### src/rtl/ifu_pkg.sv
// Shared types for the instruction fetch unit: buffer entry, FSM state, reset PC.
package ifu_pkg;

  localparam logic [31:0] PC_INIT_DEFAULT = 32'h0000_3000;

  typedef struct packed {
    logic [31:0] pc;
    logic [31:0] instr;
    logic        exc;
  } fetch_entry_t;

  typedef enum logic {
    RUN = 1'b0,
    ERR = 1'b1
  } state_t;

endpackage

### src/rtl/ifu_fifo.sv
// Fetch buffer: power-of-two FIFO of fetch entries with flush and a zeroed head when empty.
module ifu_fifo
  import ifu_pkg::*;
#(
  parameter int unsigned DEPTH = 2
) (
  input  logic                       clk,
  input  logic                       reset,
  input  logic                       push,
  input  logic                       pop,
  input  logic                       flush,
  input  fetch_entry_t               pushEntry,
  output logic [$clog2(DEPTH):0]     count,
  output logic                       headValid,
  output fetch_entry_t               head
);

  localparam int unsigned PTR_W = $clog2(DEPTH);
  localparam int unsigned CNT_W = PTR_W + 1;

  fetch_entry_t            mem [DEPTH];
  logic [PTR_W-1:0]        wrPtr;
  logic [PTR_W-1:0]        rdPtr;

  // Entry storage; contents are don't-care until counted as valid.
  always_ff @(posedge clk) begin
    if (push) begin
      mem[wrPtr] <= pushEntry;
    end
  end

  // Pointers and occupancy; flush empties the buffer including a same-cycle pop.
  always_ff @(posedge clk) begin
    if (reset || flush) begin
      wrPtr <= '0;
      rdPtr <= '0;
      count <= '0;
    end else begin
      if (push) begin
        wrPtr <= wrPtr + PTR_W'(1);
      end
      if (pop) begin
        rdPtr <= rdPtr + PTR_W'(1);
      end
      count <= count + CNT_W'(push) - CNT_W'(pop);
    end
  end

  assign headValid = (count != '0);
  assign head      = headValid ? mem[rdPtr] : '0;

endmodule

### src/rtl/ifu_ctrl.sv
// Instruction fetch control: PC sequencing, redirect handling, fetch buffer.
// Optional IFU_ADEL_EN: flags misaligned / out-of-IM fetch addresses and halts in ERR.
module ifu_ctrl
  import ifu_pkg::*;
#(
  parameter logic [31:0] PC_INIT  = PC_INIT_DEFAULT,
  parameter int unsigned IM_WORDS = 4096,
  parameter int unsigned DEPTH    = 2
) (
  input  logic        clk,
  input  logic        reset,
  output logic [31:0] im_pc,
  input  logic [31:0] im_instr,
  output logic        out_valid,
  input  logic        out_ready,
  output logic [31:0] out_pc,
  output logic [31:0] out_instr,
  output logic        out_exc,
  input  logic        redirect_valid,
  input  logic [31:0] redirect_pc
);

  localparam int unsigned CNT_W  = $clog2(DEPTH) + 1;
  localparam logic [32:0] PC_END = {1'b0, PC_INIT} + (33'(IM_WORDS) << 2);
`ifdef IFU_ADEL_EN
  localparam bit ADEL_EN = 1'b1;
`else
  localparam bit ADEL_EN = 1'b0;
`endif

  state_t             state;
  state_t             stateNext;
  logic [31:0]        pc;
  logic [31:0]        pcNext;
  logic               push;
  logic               pop;
  logic               pushSlot;
  logic               adel;
  logic               headValid;
  logic [CNT_W-1:0]   count;
  fetch_entry_t       pushEntry;
  fetch_entry_t       head;

  assign pop      = headValid && out_ready;
  assign pushSlot = (state == RUN) && !redirect_valid &&
                    ((count < CNT_W'(DEPTH)) || pop);
  assign adel     = ADEL_EN && ((pc[1:0] != 2'b00) || (pc < PC_INIT) ||
                                ({1'b0, pc} >= PC_END));

  // State and PC registers.
  always_ff @(posedge clk) begin
    if (reset) begin
      state <= RUN;
      pc    <= PC_INIT;
    end else begin
      state <= stateNext;
      pc    <= pcNext;
    end
  end

  // Next state: redirect always resumes fetching; a faulting fetch halts it.
  always_comb begin
    stateNext = state;
    if (redirect_valid) begin
      stateNext = RUN;
    end else if (pushSlot && adel) begin
      stateNext = ERR;
    end
  end

  // Push decision, pushed entry and next PC.
  always_comb begin
    push      = 1'b0;
    pushEntry = '0;
    pcNext    = pc;
    if (redirect_valid) begin
      pcNext = redirect_pc;
    end else if (pushSlot) begin
      push         = 1'b1;
      pushEntry.pc = pc;
      if (adel) begin
        pushEntry.exc = 1'b1;
      end else begin
        pushEntry.instr = im_instr;
        pcNext          = pc + 32'd4;
      end
    end
  end

  ifu_fifo #(
    .DEPTH (DEPTH)
  ) u_fifo (
    .clk       (clk),
    .reset     (reset),
    .push      (push),
    .pop       (pop),
    .flush     (redirect_valid),
    .pushEntry (pushEntry),
    .count     (count),
    .headValid (headValid),
    .head      (head)
  );

  assign im_pc     = pc;
  assign out_valid = headValid;
  assign out_pc    = head.pc;
  assign out_instr = head.instr;
  assign out_exc   = head.exc;

endmodule

### config.mk
export PLATFORM = ihp-sg13g2
export DESIGN_NAME = ifu_ctrl
export DESIGN_NICKNAME = d
export VERILOG_FILES = /design/src/rtl/ifu_pkg.sv /design/src/rtl/ifu_fifo.sv /design/src/rtl/ifu_ctrl.sv
export SDC_FILE = /design/constraint.sdc
export NUM_CORES = 1
export LEC_CHECK = 0
export BUFFER_PORTS_ARGS = -buffer_cell sg13g2_buf_2
export CAP_MARGIN = 20
export CORE_ASPECT_RATIO = 2
export CORE_MARGIN = 20
export CORE_UTILIZATION = 43
export CTS_CLUSTER_SIZE = 7
export DETAILED_ROUTE_END_ITERATION = 16
export PLACE_DENSITY = 0.7
export REMOVE_ABC_BUFFERS = 1
export SETUP_SLACK_MARGIN = 0.02
export SYNTH_ARGS = -nofsm -noshare
export SYNTH_HDL_FRONTEND = slang
export SYNTH_SLANG_ARGS = --single-unit
### constraint.sdc
create_clock -name clk -period 1.25 [get_ports clk]
set_clock_uncertainty 0.1 [all_clocks]
set_input_delay 0.1875 -clock clk [delete_from_list [all_inputs] [get_ports clk]]
set_output_delay 0.1875 -clock clk [all_outputs]
set_load 0.01 [all_outputs]
==> results.py, run 1 <==
metrics = {
    "clock_tree": {
        "clk_pin_slew_worst_paths_ns": 0.03,
        "h-tree-depth": 5,
        "cts_buffers": 49,
        "clock-sinks": 165,
        "clockBufferDepth": 3,
        "cts_tree": "done",
        "clk_latency_ns": 0.37,
        "clockRootBuffer": "buf_8",
    },
    "detailed_routing": {
        "drt_iter0_drc": 376,
        "ant_nets": 0,
        "via_per_inst": 5.28,
        "drc": 0,
        "avgRoutedWirePerCell_um": 26.4,
        "vias": 6938,
        "drt-pass1-iter-count": 4,
        "wirelength_mm": 34.7,
    },
    "status": {
        "violations": "fanout limit, setup timing",
        "status": "complete, but fails checks",
    },
    "power": {
        "p_int_mw": 12.9,
        "ir_worst_vdd_mv": 10.6,
        "clkPwrFrac_pct": 35.9,
        "pwr_density_cell_nw_per_um2": 689,
        "swShare_pct": 18.0,
        "p_comb_share_pct": 11.4,
        "p_sw_mw": 2.82,
        "leakage_nw": 895,
        "seqPwrFrac_pct": 52.8,
    },
    "synth": {
        "synth_warnings": 1,
        "synth.avg_cell_area_um2": 19.4,
        "synth_compound_gate_area_share_pct": 7.63,
        "yosys.area_share.simple_pct": 14.6,
        "synthCells": 754,
        "yosys-mux-area-fraction_pct": 15.1,
        "ys_seq_area_share_pct": 55.3,
        "synth_area_um2": 14600,
        "synth_xor_area_share_pct": 2.98,
        "synth_cell_types": 28,
        "ys_seq_elements": 165,
        "synth_comb_area_leader": "multiplexers",
    },
    "setup_path": {
        "reg2reg_slack_ns": -0.03,
        "critical_path_class": "reg -> out",
        "worstPathMaxFanout": 8,
        "cp-start-kind": "flip-flop",
        "cp.arrival_ns": 1.19,
        "cp-end-kind": "output pin",
        "crit_required_ns": 0.96,
    },
    "finish": {
        "nNetsFinal": 1380,
        "area_growth_pct": 55.8,
        "drive_above_1_share_pct": 31.5,
        "final_core_utilization_pct": 68.1,
        "final_area_um2": 22800,
        "num_antenna_cells": 0,
    },
    "sta": {
        "relSlewSlack_pct": 92.2,
        "max_slew.worst_pin.slew_ns": 0.195,
        "finalSetupViolCount": 70,
        "hold_violations": 0,
        "min_period_ns": 1.48,
        "fmax_mhz": 677,
        "drv_fanout": 1,
        "slew_viol_final": 0,
        "setup_ws_ns": -0.228,
        "grt_setup_unrepaired": "yes",
        "finalCritPeriodShare_pct": 118,
    },
    "grt": {
        "grt_max_degree": 17,
        "track_usage_pct": 8.85,
        "antenna_found_initial": 0,
        "grt_pass1_wl_mm": 50.6,
        "grt_pass1_vias": 7194,
        "grt_overflow": 0,
    },
    "placed_design": {
        "hpwl_mm": 24.1,
        "place_congestion": 0.529,
        "placed_cell_area_um2": 18100,
        "numPortBuffers": 164,
    },
    "floorplanning": {
        "n_tap_cell": 0,
        "die_h_um": 301,
        "start_util_pct": 43.7,
        "rows": 68,
        "die_x_um": 170,
        "coreArea_um2": 33400,
        "pin_count": 166,
        "die-area_um2": 51300,
    },
    "min_path": {
        "min_path_type": "in -> reg",
    },
    "run": {
        "drv_cap": 0,
    },
}
==> area by class of cell <==
type,count,area (um2)
tie,166,1200
inverter,11,72.6
multi-input combinational,511,6360
timing repair buffer,408,5520
clock inverter,5,27.2
clock buffer,49,1500
sequential,165,8100
fill,1451,10700
==> kinds of logic after synthesis <==
group / count (synthesis)
compound gates: 122
buf+inv: 76
xor+xnor: 30
mux: 122
simple gates: 237
other cells: 2
flops: 165
==> synth_stat cells <==
library cell | n | area share [%]
and3_1 | 2 | 0.17
nor3_1 | 9 | 0.56
a22oi_1 | 2 | 0.15
xnor2_1 | 27 | 2.7
and4_1 | 4 | 0.40
a221oi_1 | 1 | 0.099
and2_1 | 8 | 0.50
nand3_1 | 8 | 0.50
dfrbpq_1 | 165 | 55
nor4_2 | 11 | 1.6
nor2b_1 | 5 | 0.31
nand2b_1 | 66 | 4.1
mux2_1 | 122 | 15
xor2_1 | 3 | 0.30
buf_1 | 40 | 2.0
inv_1 | 11 | 0.41
buf_8 | 1 | 0.16
buf_2 | 18 | 1.1
nand2_1 | 103 | 5.1
tielo | 1 | 0.050
tiehi | 1 | 0.050
a21oi_1 | 95 | 5.9
nand4_1 | 9 | 0.67
buf_4 | 6 | 0.60
or2_1 | 2 | 0.12
nor4_1 | 2 | 0.15
o21ai_1 | 24 | 1.5
nor2_1 | 8 | 0.40
==> worst max-delay path, cell delays in order, from the launching register on <==
cell	delay [ns]
dfrbpq_2	0.20
buf_16	0.09
buf_16	0.08
buf_16	0.07
nand2b_2	0.13
a21oi_2	0.13
buf_2	0.12
==> placed cells by master (no fill, tap or decap), drive strengths merged <==
cell         Yosys  final
a21oi           95     95
a221oi           1      1
a22oi            2      2
and2             8      8
and3             2      2
and4             4      4
buf             65    390
dfrbpq         165    165
dlygate4sd3      0     67
inv             11     16
mux2           122    122
nand2          103    103
nand2b          66     66
nand3            8      8
nand4            9      9
nor2             8      8
nor2b            5      5
nor3             9      9
nor4            13     13
o21ai           24     24
or2              2      2
tiehi            1    165
tielo            1      1
xnor2           27     27
xor2             3      3
==> sequential cells by signal, summed over array words and instances, names as in the netlist, named ones only <==
| signal | cells |
|---|---|
| im_pc | 32 |
| u_fifo.mem | 128 |
| u_fifo.rdPtr | 1 |
| u_fifo.wrPtr | 1 |
| u_fifo.count | 2 |
==> power by group through the flow <==
stage	logic [mW]	registers [mW]	clock network, mW
3_3_place_gp	1.31	8.31	0
5_1_grt	1.93	8.34	5.93
6_report	1.78	8.29	5.63
4_1_cts	1.66	8.28	5.68
2_1_floorplan	0.891	8.29	0
3_5_place_dp	1.34	8.33	0
==> metrics by stage <==
step | total power [mW] | setup slack (ns) | std cells | setup TNS, ns | hold WS (ns)
floorplan | 9.18 | -2.73 | 853 | -367.56 | 0.140
global placement | 9.62 | -0.0847 | 1154 | -1.66 | 0.177
detailed placement | 9.66 | -0.0946 | 1154 | -3.23 | 0.179
CTS | 15.6 | -0.199 | 1293 | -10.41 | 0.0172
global route | 16.2 | -0.288 | 1315 | -15.50 | 0.0327
finish | 15.7 | -0.228 | 1315 | -9.19 | 0.0601
==> what timing repair did <==
| item | in CTS | in global routing |
|---|---|---|
| setup buffers | 18 | 27 |
| hold buffers | 67 | 0 |
| endpoints found under the hold margin | 96 | 0 |
| pin swaps | 33 | 47 |
| resized for setup | 157 | 86 |
| setup endpoints to repair | 92 | 198 |
==> routing by layer <==
metal | vias up | wire length, um | track usage (%)
Metal3 | 143 | 13600 | 12.5
Metal4 | 6 | 994 | 0.382
Metal5 | - | 15 | 0
Metal2 | 3132 | 20100 | 23.9
Metal1 | 3657 | - | -
==> final timing paths <==
kind | start | endpoint | cells after the start
worst min register to register | u_fifo.mem[1][52]$_DFFE_PP_ | u_fifo.mem[1][52]$_DFFE_PP_ | 2
worst min-delay path | redirect_valid | im_pc[9]$_SDFFE_PP0P_ | 4
worst max register to register | im_pc[11]$_SDFFE_PP0P_ | im_pc[25]$_SDFFE_PP0P_ | 6
worst max-delay path | flip-flop | out_instr[4] | 6
No activity file was read; power rests on OpenSTA's default activity.
==> run 2: changes to the inputs <==
--- a/config.mk
+++ b/config.mk
@@ -10,8 +10,10 @@
 export CORE_ASPECT_RATIO = 2
 export CORE_MARGIN = 20
 export CORE_UTILIZATION = 43
+export CTS_BUF_LIST = sg13g2_buf_8
 export CTS_CLUSTER_SIZE = 7
 export DETAILED_ROUTE_END_ITERATION = 16
+export GPL_ROUTABILITY_DRIVEN = 0
 export PLACE_DENSITY = 0.7
 export REMOVE_ABC_BUFFERS = 1
 export SETUP_SLACK_MARGIN = 0.02
==> constraint.sdc (replaced) <==
create_clock -name clk -period 1.25 [get_ports clk]
set_clock_uncertainty 0.1 [all_clocks]
set_input_delay 0.25 -clock clk [delete_from_list [all_inputs] [get_ports clk]]
set_output_delay 0.25 -clock clk [all_outputs]
set_load 0.01 [all_outputs]
==> run 2 against run 1 <==
The flow still finishes with violations (fanout limit, setup timing). Via count shrank 7.4%. Combinational power is 12% lower. Flip-flop and latch count unchanged. Setup slack better by 0.057 ns. Sequential power barely moved. Critical endpoint is now out_pc[9]. Highest routed layer is now Metal4.
==> results.py, run 2 (synthesis gave the netlist of run 1 again) <==
metrics = {
    "setup_path": {
        "slowest_delay_ns": 0.20,
        "cp-start-kind": "flip-flop",
        "worstPathMaxFanout": 7,
        "crit_required_ns": 0.90,
        "cp_cell_sequence": "buf_8, buf_8, buf_8, nand2b_1, a21oi_1, buf_2",
        "critPathSlowestCell": "dfrbpq_2",
        "crit_top_cell": "buf_8",
        "reg2reg_slack_ns": -0.09,
        "critical_path_class": "reg -> out",
        "worstPathBufferInverterCount": 4,
        "cp-end-kind": "output pin",
        "cp.arrival_ns": 1.07,
        "r2r_start": "im_pc[8]$_SDFFE_PP0P_",
        "crit_family": "buffers and inverters",
        "r2r.worst_path.cells": 6,
        "r2r_end": "im_pc[29]$_SDFFE_PP0P_",
    },
    "detailed_routing": {
        "metal2_length_mm": 18.5,
        "metal4_length_um": 638,
        "drt_iter0_drc": 250,
        "avgRoutedWirePerCell_um": 26.4,
        "wirelength_mm": 32.5,
        "via_per_inst": 5.22,
        "ant_nets": 0,
        "vias": 6425,
        "drt-pass1-iter-count": 4,
        "drc": 0,
        "wl_metal3_mm": 13.4,
    },
    "power": {
        "leakage_nw": 950,
        "pwr_density_cell_nw_per_um2": 685,
        "ir_worst_vdd_mv": 11.5,
    },
    "finish": {
        "nNetsFinal": 1297,
        "drive_above_1_share_pct": 32.8,
        "largest_reg_flops": 128,
        "area_growth_pct": 43.2,
        "num_antenna_cells": 0,
        "final_area_um2": 20900,
        "fillCellCount": 1680,
        "largest-register": "u_fifo.mem",
        "most-common-layout-cells": "buf_2 (188), tiehi (165), dfrbpq_1 (154), mux2_1 (122), nand2_1 (97)",
        "final_common_cell": "buf_2",
        "final_core_utilization_pct": 62.6,
    },
    "floorplanning": {
        "start_util_pct": 43.7,
        "die_x_um": 170,
        "rows": 68,
        "die-area_um2": 51300,
        "n_tap_cell": 0,
        "die_h_um": 301,
        "coreArea_um2": 33400,
        "pin_count": 166,
    },
    "grt": {
        "grt_pass1_vias": 6783,
        "grt_max_degree": 17,
        "grt_overflow": 0,
        "track_usage_pct": 8.45,
        "grt_pass1_wl_mm": 48.1,
        "antenna_found_initial": 0,
    },
    "clock_tree": {
        "h-tree-depth": 5,
        "cts_tree": "done",
        "clockRootBuffer": "buf_8",
        "cts_buffers": 49,
        "clk_pin_slew_worst_paths_ns": 0.03,
        "clock-sinks": 165,
        "clk_latency_ns": 0.30,
        "clockBufferDepth": 3,
    },
    "min_path": {
        "hold_depth": 3,
        "min_from": "redirect_pc[7]",
        "min_to": "im_pc[7]$_SDFFE_PP0P_",
        "min_path_type": "in -> reg",
    },
    "sta": {
        "grt_setup_unrepaired": "yes",
        "finalCritPeriodShare_pct": 114,
        "slew_viol_final": 0,
        "whs_ns": 0.0253,
        "relSlewSlack_pct": 91.6,
        "drv_fanout": 1,
        "max_slew.worst_pin.slew_ns": 0.211,
        "fmax_mhz": 704,
        "hold_violations": 0,
        "setup_ws_ns": -0.170,
        "finalSetupViolCount": 78,
        "min_period_ns": 1.42,
    },
    "status": {
        "status": "complete, but fails checks",
        "violations": "fanout limit, setup timing",
    },
    "run": {
        "drv_cap": 0,
    },
    "placed_design": {
        "placed_cell_area_um2": 18100,
        "hpwl_mm": 24.7,
        "numPortBuffers": 164,
    },
}
[run 2: changes by cell type in the layout (fill, tap and decap cells not counted), moves of 3 or more]
cell           delta
buf_16           -23
buf_4             +4
dfrbpq_2          +4
buf_8            +15
nand2_1           -3
nand2_2           +3
buf_1            -16
dfrbpq_1          -4
a21oi_2          -16
a21oi_1          +16
dlygate4sd3_1    -64
[run 2: worst max-delay path by stage]
| stage | from | end | slack, ns | cells after the start |
|---|---|---|---|---|
| after floorplan | out_ready | u_fifo.mem[0][10]$_DFFE_PP_ | -2.74 | 3 |
| after global placement | im_pc[10]$_SDFFE_PP0P_ | im_pc[31]$_SDFFE_PP0P_ | -0.04 | 6 |
| after detailed placement | out_ready | im_pc[22]$_SDFFE_PP0P_ | -0.09 | 8 |
| after CTS | flip-flop | out_pc[26] | -0.19 | 6 |
| after global routing | flip-flop | out_pc[9] | -0.25 | 6 |
| final | flip-flop | out_pc[9] | -0.17 | 6 |
[run 2: cell type report]
class / count / area, um2 / area share [%]
sequential: 165 / 8100 / 38.7
multi-input combinational: 511 / 6290 / 30.0
clock buffer: 49 / 1160 / 5.52
clock inverter: 5 / 27.2 / 0.130
inverter: 11 / 72.6 / 0.347
tie: 166 / 1200 / 5.75
timing repair buffer: 325 / 4080 / 19.5
[run 2: layer usage]
layer	GRT usage [%]	up-vias	share of wire, %
Metal2	22.7	2828	57
Metal1	-	3503	-
Metal3	12.3	94	41
Metal5	0	-	0
Metal4	0	0	2.0
[run 2: worst min-delay path, cell delays in order]
cell and delay [ns]:
buf_2 0.06, nand2_1 0.04, a21oi_1 0.05
[run 2: repair_timing]
action,in CTS,in global routing
setup endpoints to repair,90,177
gates resized for setup,119,81
hold buffers,0,3
pin swaps,59,32
setup buffers,15,15
endpoints found under the hold margin,0,4
[run 2: per-stage QoR]
stage,power (mW),cells,TNS [ns],setup WS (ns)
floorplan,9.18,853,-376.14,-2.74
global placement,9.61,1146,-0.919,-0.0398
detailed placement,9.66,1146,-2.46,-0.0931
CTS,14.3,1214,-8.83,-0.185
global route,14.8,1232,-13.55,-0.246
finish,14.3,1232,-6.84,-0.170
[run 2: power by group]
group | total [mW] | internal, mW | switching (mW)
registers | 8.30 | 8.03 | 0.265
clock network | 4.48 | 2.88 | 1.60
logic | 1.56 | 0.887 | 0.669
==> run 3: changes to the inputs <==
--- a/config.mk
+++ b/config.mk
@@ -14,7 +14,7 @@
 export CTS_CLUSTER_SIZE = 7
 export DETAILED_ROUTE_END_ITERATION = 16
 export GPL_ROUTABILITY_DRIVEN = 0
-export PLACE_DENSITY = 0.7
+export PLACE_DENSITY = 0.68
 export REMOVE_ABC_BUFFERS = 1
 export SETUP_SLACK_MARGIN = 0.02
 export SYNTH_ARGS = -nofsm -noshare
==> constraint.sdc (replaced) <==
create_clock -name clk -period 1.8 [get_ports clk]
set_clock_uncertainty 0.1 [all_clocks]
set_input_delay 0.36 -clock clk [delete_from_list [all_inputs] [get_ports clk]]
set_output_delay 0.36 -clock clk [all_outputs]
set_load 0.01 [all_outputs]
==> run 3 against run 2 <==
Clock-buffer cell count unchanged. Highest routed layer unchanged. Worst hold slack improved by 0.11 ns. Design area decreased by 10%. Power decreased by 32%. Largest power group unchanged. Sequential share of layout area increased by 4.2 points. The run ends with fanout limit unresolved.
==> results.py, run 3 (synthesis gave the netlist of run 1 again) <==
metrics = {
    "detailed_routing": {
        "vias": 6217,
        "avgRoutedWirePerCell_um": 26.1,
        "drc": 0,
        "wirelength_mm": 30.5,
        "ant_nets": 0,
        "drt-pass1-iter-count": 4,
        "via_per_inst": 5.32,
        "drt_iter0_drc": 240,
    },
    "placed_design": {
        "hpwl_mm": 23.9,
        "numPortBuffers": 164,
        "dp_worst_setup_slack_ns": 0.130,
        "placed_cell_area_um2": 17600,
        "dp.cells": 1115,
    },
    "sta": {
        "drv_fanout": 1,
        "fmax_mhz": 604,
        "min_period_ns": 1.66,
        "setup_ws_ns": 0.144,
        "finalCritPeriodShare_pct": 92.0,
        "grt_setup_unrepaired": "no",
        "relSlewSlack_pct": 84.1,
        "max_slew.worst_pin.slew_ns": 0.398,
        "slew_viol_final": 0,
        "hold_violations": 0,
        "whs_ns": 0.134,
        "finalSetupViolCount": 0,
        "final.setup.tns_ns": 0,
    },
    "finish": {
        "largest_reg_flops": 128,
        "multi_input_area_um2": 5910,
        "drive_above_1_share_pct": 21.7,
        "num_antenna_cells": 0,
        "most-common-layout-cells": "buf_2 (177), tiehi (165), dfrbpq_1 (164), mux2_1 (122), nand2_1 (103)",
        "final_area_um2": 18800,
        "nNetsFinal": 1234,
        "fillCellCount": 1842,
        "fin_cells": 1169,
        "final_core_utilization_pct": 56.3,
        "regArea_um2": 8080,
        "area_growth_pct": 28.8,
        "final_common_cell": "buf_2",
        "largest-register": "u_fifo.mem",
    },
    "grt": {
        "grt_pass1_wl_mm": 46.1,
        "grt_max_degree": 17,
        "antenna_found_initial": 0,
        "grt_pass1_vias": 6582,
        "grt_overflow": 0,
        "track_usage_pct": 8.09,
    },
    "power": {
        "power_mw": 9.74,
        "seqPwrFrac_pct": 59.2,
        "ir_worst_vdd_mv": 7.80,
        "swShare_pct": 17.3,
        "pwr_density_cell_nw_per_um2": 517,
        "p_sw_mw": 1.68,
        "clkPwrFrac_pct": 31.9,
        "p_int_mw": 8.06,
        "p_comb_share_pct": 8.9,
        "leakage_nw": 1020,
    },
    "floorplanning": {
        "coreArea_um2": 33400,
        "n_tap_cell": 0,
        "die-area_um2": 51300,
        "die_h_um": 301,
        "rows": 68,
        "start_util_pct": 43.7,
        "pin_count": 166,
        "die_x_um": 170,
    },
    "min_path": {
        "min_path_type": "in -> reg",
    },
    "clock_tree": {
        "post-cts-setup-buffer-count": 0,
        "clk_pin_slew_worst_paths_ns": 0.03,
        "clockBufferDepth": 3,
        "cts_buffers": 49,
        "clock-sinks": 165,
        "cts_tree": "done",
        "h-tree-depth": 5,
        "clk_latency_ns": 0.30,
        "cts_hold_buf": 0,
        "clockRootBuffer": "buf_8",
    },
    "setup_path": {
        "crit_required_ns": 1.34,
        "cp-start-kind": "flip-flop",
        "critical_path_class": "reg -> out",
        "cp.arrival_ns": 1.20,
        "worstPathMaxFanout": 7,
        "cp-end-kind": "output pin",
    },
    "run": {
        "drv_cap": 0,
    },
    "status": {
        "violations": "fanout limit",
        "status": "complete, but fails checks",
    },
}
==> run 3: cell types whose count changed in the layout (fill, tap and decap cells not counted), sizes merged <==
cell	previous run	this run
dlygate4sd3	3	0
buf	371	311
==> run 3: layout make-up <==
cell class	instances	area share, %
tie	166	6.40
multi-input combinational	511	31.4
inverter	11	0.318
clock buffer	49	6.14
sequential	165	42.9
timing repair buffer	262	12.7
clock inverter	5	0.145
==> run 3: power groups by stage <==
stage	Clock, mW	Combinational (mW)	Sequential, mW
floorplan	0	0.619	5.76
global placement	0	0.852	5.80
detailed placement	0	0.867	5.81
CTS	3.15	0.874	5.77
global route	3.30	0.961	5.81
finish	3.10	0.866	5.77
==> run 3: worst max-delay path, cell delays in order (launching register included) <==
cell and delay [ns]:
dfrbpq_2 0.22, buf_2 0.12, buf_1 0.12, buf_1 0.16
nand2b_1 0.10, a21oi_1 0.07, buf_2 0.10
==> run 3: timing repair <==
item	CTS	global route
gates resized for setup	2	2
pin swaps	0	0
cloned	0	0
setup endpoints to repair	51	3
==> run 3: per-layer routing <==
layer	track usage [%]	routed length [um]	vias to the layer above	share of wire (%)
Metal5	0	0	-	0
Metal4	0	511	0	1.7
Metal3	12.3	13200	86	43
Metal2	21.1	16700	2762	55
Metal1	-	-	3369	-
==> run 3: path summary, 6_finish.rpt <==
path / startpoint / endpoint / slack [ns] / cells after the start
worst max register to register: im_pc[10]$_SDFFE_PP0P_ / im_pc[31]$_SDFFE_PP0P_ / 0.29 / 6
worst min-delay path: redirect_pc[6] / im_pc[6]$_SDFFE_PP0P_ / 0.13 / 3
worst max-delay path: flip-flop / out_pc[21] / 0.14 / 6
worst min register to register: u_fifo.mem[1][61]$_DFFE_PP_ / u_fifo.mem[1][61]$_DFFE_PP_ / 0.19 / 2
